`src/rtl/mult16_seq.sv`:
```
// Sequential unsigned 16x16 shift-and-add multiplier driving one CLA16bit adder
// per iteration; a 32-bit product is ready 17 cycles after start is accepted.

module CLA16bit (
  input  logic [15:0] A,
  input  logic [15:0] B,
  input  logic        Cin,
  output logic [15:0] Sum,
  output logic        Cout
);
  logic [15:0] g, p, c;
  logic [3:0]  gg, gp;
  logic [4:1]  gc;

  assign g = A & B;
  assign p = A ^ B;

  // Two-level lookahead: 4-bit groups, then a lookahead unit across groups.
  for (genvar k = 0; k < 4; k++) begin : g_grp
    localparam int B0 = 4 * k;
    logic cin_grp;

    assign cin_grp = (k == 0) ? Cin : gc[k];
    assign gp[k] = &p[B0 +: 4];
    assign gg[k] = g[B0+3] | (p[B0+3] & g[B0+2]) | (p[B0+3] & p[B0+2] & g[B0+1])
                 | (p[B0+3] & p[B0+2] & p[B0+1] & g[B0]);

    assign c[B0]   = cin_grp;
    assign c[B0+1] = g[B0] | (p[B0] & cin_grp);
    assign c[B0+2] = g[B0+1] | (p[B0+1] & g[B0]) | (p[B0+1] & p[B0] & cin_grp);
    assign c[B0+3] = g[B0+2] | (p[B0+2] & g[B0+1]) | (p[B0+2] & p[B0+1] & g[B0])
                   | (p[B0+2] & p[B0+1] & p[B0] & cin_grp);
  end

  assign gc[1] = gg[0] | (gp[0] & Cin);
  assign gc[2] = gg[1] | (gp[1] & gg[0]) | (gp[1] & gp[0] & Cin);
  assign gc[3] = gg[2] | (gp[2] & gg[1]) | (gp[2] & gp[1] & gg[0])
               | (gp[2] & gp[1] & gp[0] & Cin);
  assign gc[4] = gg[3] | (gp[3] & gg[2]) | (gp[3] & gp[2] & gg[1])
               | (gp[3] & gp[2] & gp[1] & gg[0]) | (gp[3] & gp[2] & gp[1] & gp[0] & Cin);

  assign Sum  = p ^ c;
  assign Cout = gc[4];
endmodule

module mult16_seq #(
  parameter int WIDTH = 16  // the adder instance is 16 bits wide; no other value works
) (
  input  logic               clk,
  input  logic               rst,
  input  logic               start,
  input  logic [WIDTH-1:0]   a,
  input  logic [WIDTH-1:0]   b,
  output logic               busy,
  output logic               done,
  output logic [2*WIDTH-1:0] product
);
  localparam int CW = $clog2(WIDTH);
  localparam logic [CW-1:0] LAST = CW'(WIDTH - 1);

  typedef enum logic [1:0] {IDLE, RUN, DONE} state_t;

  state_t             state, state_next;
  logic [WIDTH-1:0]   mcand;
  logic [2*WIDTH:0]   acc;
  logic [CW-1:0]      cnt;
  logic [2*WIDTH-1:0] prod_r;

  logic [WIDTH-1:0]   add_b, sum;
  logic               cout;
  logic [2*WIDTH:0]   acc_shifted;

  assign add_b = acc[0] ? mcand : '0;

  CLA16bit u_cla (
    .A    (acc[2*WIDTH-1:WIDTH]),
    .B    (add_b),
    .Cin  (1'b0),
    .Sum  (sum),
    .Cout (cout)
  );

  // Adder carry enters at the top as the accumulator shifts right by one.
  assign acc_shifted = {1'b0, cout, sum, acc[WIDTH-1:1]};

  // NOTE: every variable assigned in always_comb gets a default first, so no path leaves it unassigned (no latch).
  always_comb begin
    state_next = state;
    unique case (state)
      IDLE:    if (start) state_next = RUN;
      RUN:     if (cnt == LAST) state_next = DONE;
      DONE:    state_next = IDLE;
      default: state_next = IDLE;
    endcase
  end

  // NOTE: sequential state uses non-blocking assignments so every register samples pre-edge values.
  always_ff @(posedge clk) begin
    if (rst) begin
      state  <= IDLE;
      mcand  <= '0;
      acc    <= '0;
      cnt    <= '0;
      prod_r <= '0;
    end else begin
      state <= state_next;
      unique case (state)
        IDLE: begin
          if (start) begin
            mcand <= a;
            acc   <= {{(WIDTH+1){1'b0}}, b};
            cnt   <= '0;
          end
        end
        RUN: begin
          acc <= acc_shifted;
          cnt <= cnt + 1'b1;
          if (cnt == LAST) prod_r <= acc_shifted[2*WIDTH-1:0];
        end
        default: ;
      endcase
    end
  end

  assign busy    = (state == RUN);
  assign done    = (state == DONE);
  assign product = prod_r;
endmodule

```
`config.mk`:
```
export PLATFORM = asap7
export DESIGN_NAME = mult16_seq
export DESIGN_NICKNAME = d
export VERILOG_FILES = /design/src/rtl/mult16_seq.sv
export SDC_FILE = /design/constraint.sdc
export NUM_CORES = 1
export LEC_CHECK = 0
export BUFFER_PORTS_ARGS = -buffer_cell BUFx4_ASAP7_75t_R
export CAP_MARGIN = 25
export CORE_ASPECT_RATIO = 2
export CORE_MARGIN = 1.2
export CORE_UTILIZATION = 53
export CORNER = WC
export DETAILED_ROUTE_END_ITERATION = 16
export PLACE_DENSITY = 0.79
export SLEW_MARGIN = 20
export SYNTH_ARGS = -nofsm -noshare
export SYNTH_HDL_FRONTEND = slang
export SYNTH_HIERARCHICAL = 1
export SYNTH_MINIMUM_KEEP_SIZE = 0
export SYNTH_SLANG_ARGS = --single-unit
export TNS_END_PERCENT = 30
```
`constraint.sdc`:
```
# times in ps, capacitances in fF
create_clock -name clk -period 680 [get_ports clk]
set_input_delay 68 -clock clk [delete_from_list [all_inputs] [get_ports clk]]
set_output_delay 68 -clock clk [all_outputs]
set_load 3 [all_outputs]
```
Yosys cells after proc, flatten, opt, wreduce, memory -nomap -nowiden
Cells that the tools add are included.
- flip-flop bits (word level): 86
- bits of input ports: 35
- output and inout bits: 34
- word-level logic and storage cells: 130
- $add $sub $neg: 1
- equal/unequal tests: 5
- muxes and demuxes: 8
- bitwise logic cells: 102
- reduce and logical (&&, ||, !) cells: 9
- operators by type and width (cell ; number):
    $pmux W32 S2 ; 1
    $and A1 B1 Y1 ; 60
    $or A1 B1 Y1 ; 39
    $mux W32 ; 1
    $xor A16 B16 Y16 ; 2
    $and A16 B16 Y16 ; 1
    $mux W16 ; 1
    $reduce_and A4 Y1 ; 3
    $pmux W4 S2 ; 1
    $reduce_and A2 Y1 ; 4
    $add A4 B1 Y4 const B ; 1
    $eq A4 B4 Y1 const B ; 1
    $mux W2 ; 2
    $mux W4 ; 1
    $pmux W2 S2 ; 1
    $eq A2 B1 Y1 const B ; 1
    $eq A2 B2 Y1 const B ; 1
    $logic_not A2 Y1 ; 1
    $ne A2 B1 Y1 const B ; 1
    $ne A2 B2 Y1 const B ; 1
    $reduce_bool A2 Y1 ; 1

Longest topological paths before layout
Gate-level depths: netlist of the first run.
- word-level depth: 13
- depth in mapped cells: 13
- depth with buffers taken out: 11

Modules after synthesis
The synthesis of the first run kept the hierarchy.
- modules (own cells, without submodules) (module ; times used ; cells an instance ; area an instance (sq um) ; seq. area each (sq um)):
    mult16_seq ; 1 ; 458 ; 58.349 ; 25.078
    CLA16bit ; 1 ; 93 ; 11.168 ; 0.000

Worst setup path after synthesis of the first run
OpenSTA, ideal clock, no wires.
- kind: register to register
- from: register acc[0]
- to: register acc[28]
- library setup time: 28.1 ps
- arrival: 629.0 ps
- required time: 651.9 ps
- setup slack: 22.9 ps
- stages on the path, launching flop included: 14
- buffers on the path: 2
- clock period less this slack: 657.1 ps
- cell sequence: DFFHQNx1 -> BUFx2 -> BUFx2 -> NOR2x1 -> XOR2x2 -> AND2x2 -> AND2x2 -> AO221x2 -> AO32x1 -> INVx1 -> FAx1 -> XOR2x2 -> AO32x1 -> AND2x2
- word-level cells in the longest chain between the ends: 13
- elaborated cells between the ends (all ways): 38
- those cells by class: mux (2); bitwise (34); reduce/logical (2)
- RTL lines (element ; line ; text):
    start: declaration ; 65 ; logic [2*WIDTH:0] acc;
    start signal: assignment ; 111 ; acc <= {{(WIDTH+1){1'b0}}, b};
    start signal: assignment ; 116 ; acc <= acc_shifted;
    $mux W16 (*) ; 73 ; assign add_b = acc[0] ? mcand : '0;
    net add_b[6] ; 69 ; logic [WIDTH-1:0] add_b, sum;
    $and A16 B16 Y16 or $xor A16 B16 Y16 (tied branches) ; 15, 16 ;
    $and A1 B1 Y1 (on tied branches) ; 25, 26 ;
    $or A1 B1 Y1 (tied with other cells) ; 25 ; assign gg[k] = g[B0+3] | (p[B0+3] & g[B0+2]) | (p[B0+3] & p[B0+2] & g[B0+1])
    $or A1 B1 Y1 or $and A1 B1 Y1 (tied branches) ; 25, 26 ;
    $or A1 B1 Y1 ; 26 ; | (p[B0+3] & p[B0+2] & p[B0+1] & g[B0]);
    $and A1 B1 Y1 ; 37 ; assign gc[3] = gg[2] | (gp[2] & gg[1]) | (gp[2] & gp[1] & gg[0])
    $or A1 B1 Y1 ; 37 ;
    $or A1 B1 Y1 (*) ; 37 ;
    $and A1 B1 Y1 (*) ; 29 ; assign c[B0+1] = g[B0] | (p[B0] & cin_grp);
    $or A1 B1 Y1 (*) ; 29 ;
    $xor A16 B16 Y16 (*) ; 42 ; assign Sum = p ^ c;
    net sum[13] ; 69 ;
    $pmux W32 S2 (*) ; 107 ; unique case (state)
The timed path passes the listed nets; every way through them passes the cells marked *.
A chain may end at the register's enable or synchronous reset.

Worst setup path after layout of the first run
- from: register acc[0]
- to: register acc[28]
- elaborated cells between the ends (all ways): 38
- those cells by class: mux (2); bitwise (34); reduce/logical (2)
- RTL lines (element ; line ; text):
    $mux W16 ; 73 ;
    net add_b[0] ; 69 ;
    $and A16 B16 Y16 ; 15 ; assign g = A & B;
    $and A1 B1 Y1 ; 26 ;
    $or A1 B1 Y1 ; 26 ;
    $and A1 B1 Y1 ; 37 ;
    $or A1 B1 Y1 ; 37 ;
    $and A1 B1 Y1 ; 29 ;
    $or A1 B1 Y1 ; 29 ;
    $xor A16 B16 Y16 ; 42 ;
    net sum[13] ; 69 ;
    $pmux W32 S2 ; 107 ;
The timed path passes the listed nets, and every way through them passes these cells.

==> flow_summary.ini, run 1 <==
[status]
outcome = completed

[final_layout]
seq_area_um2 = 25.08
final_cell_mix = DFFHQNx1, INVx1, BUFx4, NAND2x1, OA211x2
fill_cells = 705
layout-drive-gt1-share_pct = 42.11
multi_input_area_um2 = 33.55
mostFrequentLayoutCell = DFFHQNx1
syn2layout_area_growth_pct = 8.600
fin_nets = 593
design_area_um2 = 75.50
n_antenna_cell = 0

[hold_path]
hp-class = input port to register

[power]
vdd_drop_max_v = 0.001265
leakagePower_nw = 1041
power.density_nw_per_um2 = 3157

[sta]
worst_pin_slew_ps = 224.6
tns_ps = 0
setup_viol = 0
hold_viol = 0
report.final.slew_viol_count = 0
timing.hold.ws_ps = 24.38
min_period_ps = 653.0
max_freq_mhz = 1531
rsz0062_at_grt = no
fin_crit_sh_pct = 96.02
fin_skew_ps = 7.576
relSlewSlack_pct = 29.82

[worst_setup_path]
crit_type = register to register
end_kind = register
cp.arrival_ps = 727
path_max_fanout = 17
startpoint_type = register
required_ps = 754

[detailed_routing]
wl_mm = 1.129
drc = 0
first_iter_violations = 122
wl_per_cell_um = 1.670
drt.antenna.violating_nets = 0
vias = 4243
viasPerCell = 6.277
firstDrtPassIters = 4

[clock_tree]
h-tree-depth = 3
clockRootBuffer = BUFx4
cts.sink_count = 86
clk_latency_ps = 95
postCtsSetupBuffers = 0
clk_path_buf_depth = 2
ctsHoldBuffers = 0
tritoncts = done
cts_made_buffers = 9
cts_resized = 0
clk_pin_slew_ps = 42

[placement]
placed_area_um2 = 73.54
detailed_place_hpwl_um = 819.2
place_congestion = 0.5303
port_buffers = 68

[floorplanning]
die_x_um = 10.50
dieArea_um2 = 195.2
row_count = 59
pin_count = 69
die_h_um = 18.60
core-area_um2 = 128.2
initial_core_util_pct = 54.24

[synth]
netlist.top_cell.by_area = DFFHQNx1
ys_top_cells_by_area = DFFHQNx1, OA211x2, NAND2x1
synth_cell_type_count = 33
syn-instance-count = 551
ys_warn_count = 33
synth_area_um2 = 69.52
yosys.area.top_type_share_pct = 36.07
synthesis.area_per_instance_um2 = 0.1262
synth-seq-cells = 86
synth-seq-area-share_pct = 36.07

[global_route]
grt.overflow.total = 0
grt_pass1_vias = 4167
grt_pass1_wl_mm = 1.884
gr-usage-m3_pct = 15.89
grtUsageTotal_pct = 7.321
grt_max_degree = 66
m2_usage_pct = 14.36
grt.m4_usage_pct = 2.271
grt.busiest_layer = M3

[run]
max-cap-violations = 0
[where the power goes]
group	total, mW	internal, mW	switching (mW)
clock	0.0796	0.0391	0.0404
combinational	0.0322	0.0156	0.0158
sequential	0.127	0.123	0.00363
total	0.238	0.177	0.0598
[critical path, stage by stage, from the launching register on]
cell      delay (ps)
DFFHQNx1          85
BUFx6f            47
NOR2x1            39
MAJx2             57
OA221x2           50
OR2x2             40
AO221x2           65
AO32x1            64
INVx1             29
FAx1              31
XOR2x2            57
AO32x1            35
AND2x2            31
[cell type report]
cell class / instances / share of cell area [%]
Clock buffer: 12 / 2.221
Clock inverter: 3 / 0.3669
Inverter: 85 / 4.944
Multi-Input combinational cell: 295 / 44.44
Sequential cell: 86 / 33.22
Tap cell: 118 / 4.558
Tie cell: 2 / 0.1159
Timing Repair Buffer: 75 / 10.14
[cells in the mapped netlist, drive strengths merged]
cell type,number
AO21,10
AND2,27
AOI21,3
XNOR2,5
TIELO,1
MAJ,12
AND3,5
OA21,17
AOI221,15
FA,4
BUF,84
AO32,19
OA221,1
NAND3,1
OR4,2
OR3,7
INV,85
AO22,1
XOR2,21
DFFHQN,86
AO211,1
NAND2,64
OA211,51
OA22,1
AO221,1
OAI21,2
OR2,6
NOR2,18
AOI211,1
[kinds of logic after synthesis]
kind of cell / synth area share (%)
other cells: 0.06292
fa+ha+maj: 3.440
xor+xnor: 5.998
simple gates: 16.51
compound gates: 22.29
flops: 36.07
buf+inv: 15.63
[per-layer routing]
metal | vias up | wire (um)
M3 | 187 | 600
M7 | - | 0
M4 | 48 | 80
M6 | 0 | 0
M1 | 1760 | -
M5 | 0 | 51
M2 | 2248 | 397
[registers in the layout, indices dropped and copies added (netlist names)]
signal and cells:
product 32, mcand 16, acc 32, state 2, cnt 4
[stage by stage]
| stage | utilization (%) | total power [mW] | instances | worst slack [ps] |
|---|---|---|---|---|
| floorplan | - | 0.1591 | 552 | 22.90 |
| global placement | 57.38 | 0.1635 | 661 | 33.46 |
| detailed placement | 57.38 | 0.1637 | 661 | 27.34 |
| CTS | 58.90 | 0.2397 | 676 | 25.75 |
| global route | 58.90 | 0.2452 | 676 | 7.475 |
| finish | 58.90 | 0.2384 | 676 | 27.04 |
[final timing paths]
check	to	cells after the start	from	slack, ps
worst max-delay path	acc[28]	12	acc[0]	27
worst min-delay path	state[0]	2	rst	24
worst max register to register	acc[28]	12	acc[0]	27
worst min register to register	acc[4]	1	acc[4]	96
Note: power is estimated with default switching activity, not from simulation.
==> run 2: changes to the inputs <==
--- a/config.mk
+++ b/config.mk
@@ -8,7 +8,7 @@
 export BUFFER_PORTS_ARGS = -buffer_cell BUFx4_ASAP7_75t_R
 export CAP_MARGIN = 25
 export CORE_ASPECT_RATIO = 2
-export CORE_MARGIN = 1.2
+export CORE_MARGIN = 1
 export CORE_UTILIZATION = 53
 export CORNER = WC
 export DETAILED_ROUTE_END_ITERATION = 16
==> run 2 against run 1 <==
Against the previous run: fmax is 1.2% higher; sequential cell count did not move; clock-buffer cell count grew 2; die area down 5.9%; combinational power hardly changed; largest power group unchanged; highest routed layer unchanged; setup slack improved by 8.0 ps; register-to-register slack improved by 8 ps; non-clock buffer count is 2 higher; power shrank 4.1%; global-route usage increased by 0.75 points.
==> flow_summary.ini, run 2 (synthesis gave the netlist of run 1 again) <==
[worst_setup_path]
r2r_end = acc[28]
startpoint_type = register
cp.arrival_ps = 718
regToRegStartpoint = acc[0]
path_max_fanout = 5
reg2reg_depth = 13
end_kind = register
required_ps = 753
crit_type = register to register
rrSetupSlack_ps = 35

[final_layout]
final_cell_mix = DFFHQNx1, INVx1, BUFx4, NAND2x1, OA211x2
fill_cells = 668
syn2layout_area_growth_pct = 8.180
layout-drive-gt1-share_pct = 42.22
fin_nets = 595
n_antenna_cell = 0
mostFrequentLayoutCell = DFFHQNx1

[placement]
dpl_worst_slack_ps = 10.58
place_congestion = 0.5148
port_buffers = 68
detailed_place_hpwl_um = 858.8

[detailed_routing]
viasPerCell = 6.349
wl_per_cell_um = 1.724
drc = 0
vias = 4298
drt.antenna.violating_nets = 0
firstDrtPassIters = 3
wl_mm = 1.167
first_iter_violations = 90

[sta]
tns_ps = 0
min_period_ps = 645.0
worst_pin_slew_ps = 230.0
rsz0062_at_grt = no
max_freq_mhz = 1550
report.final.slew_viol_count = 0
setup_ws_ps = 35.04
fin_crit_sh_pct = 94.85
hold_viol = 0
fin_skew_ps = 6.510
setup_viol = 0
relSlewSlack_pct = 28.13

[clock_tree]
clk_path_buf_depth = 2
tritoncts = done
clk_pin_slew_ps = 36
cts_made_buffers = 9
h-tree-depth = 3
clk_latency_ps = 93
cts_resized = 0
cts.sink_count = 86
clockRootBuffer = BUFx4

[hold_path]
whs_endpoint = state[0]
holdCritStartpoint = rst
hp-class = input port to register
whs_path_depth = 2

[global_route]
grt.overflow.total = 0
grtUsageTotal_pct = 8.068
grt_pass1_wl_mm = 1.917
grt_pass1_vias = 4296
grt_max_degree = 54

[floorplanning]
pin_count = 69
initial_core_util_pct = 54.24
die_h_um = 18.20
core-area_um2 = 128.2
dieArea_um2 = 183.7
die_x_um = 10.10
row_count = 59

[power]
power.density_nw_per_um2 = 3039
leakagePower_nw = 1034
vdd_drop_max_v = 0.001171

[status]
outcome = completed

[run]
max-cap-violations = 0
==> run 2: cell types whose count changed in the layout (fill, tap and decap cells not counted), sizes merged <==
cell and change:
BUF +4, INV -3
==> run 2: worst max-delay path: stages, from the launching register on <==
cell and delay [ps]:
DFFHQNx1 90, BUFx6f 39, BUFx2 41, NOR2x1 29, XOR2x2 49, AND2x2 35
AND2x2 30, AO221x2 64, AO32x1 64, INVx1 29, FAx1 31, XOR2x2 57
AO32x1 36, AND2x2 32
==> run 2: cell type report <==
class,instances,area [um^2],area share [%]
repair buffers,77,7.727,10.28
flip-flops and latches,86,25.08,33.35
multi-input cells,295,33.55,44.61
inverters,85,3.732,4.963
tie cells,2,0.08748,0.1163
clock buffers,14,1.589,2.113
well taps,118,3.441,4.575
==> run 2: what timing repair did <==
action / in CTS / in global routing
endpoints found under the setup margin: 0 / 2
hold buffers: 0 / 0
setup buffers: 0 / 1
==> run 2: worst max path at each step <==
stage	from	end
after global placement	acc[0]	acc[28]
after global routing	acc[0]	acc[28]
after CTS	acc[0]	acc[28]
after detailed placement	acc[0]	acc[28]
after floorplan	acc[0]	acc[28]
final	acc[0]	acc[28]
==> run 2: through the flow <==
stage	utilization, %	hold WS [ps]	power (mW)	instances	area, um^2
after floorplan	-	88.92	0.1591	552	69.56
after global placement	57.32	95.86	0.1634	662	73.47
after detailed placement	57.32	95.48	0.1638	662	73.47
after CTS	58.56	25.99	0.2290	676	75.06
after global routing	58.67	23.79	0.2341	677	75.20
final	58.67	27.63	0.2286	677	75.20
==> run 2: routing by layer <==
layer / GRT usage, % / wire, um / vias up
M1: - / - / 1763
M2: 14.96 / 402 / 2320
M3: 18.84 / 658 / 175
M4: 2.344 / 69 / 40
M5: 2.599 / 36 / 0
M6: 0 / 0 / 0
M7: 0 / 0 / -
==> run 2: where the power goes <==
group / switching (mW) / leakage (nW) / internal, mW
sequential: 0.00380 / 226 / 0.123
combinational: 0.0160 / 780 / 0.0157
clock: 0.0364 / 27.1 / 0.0326
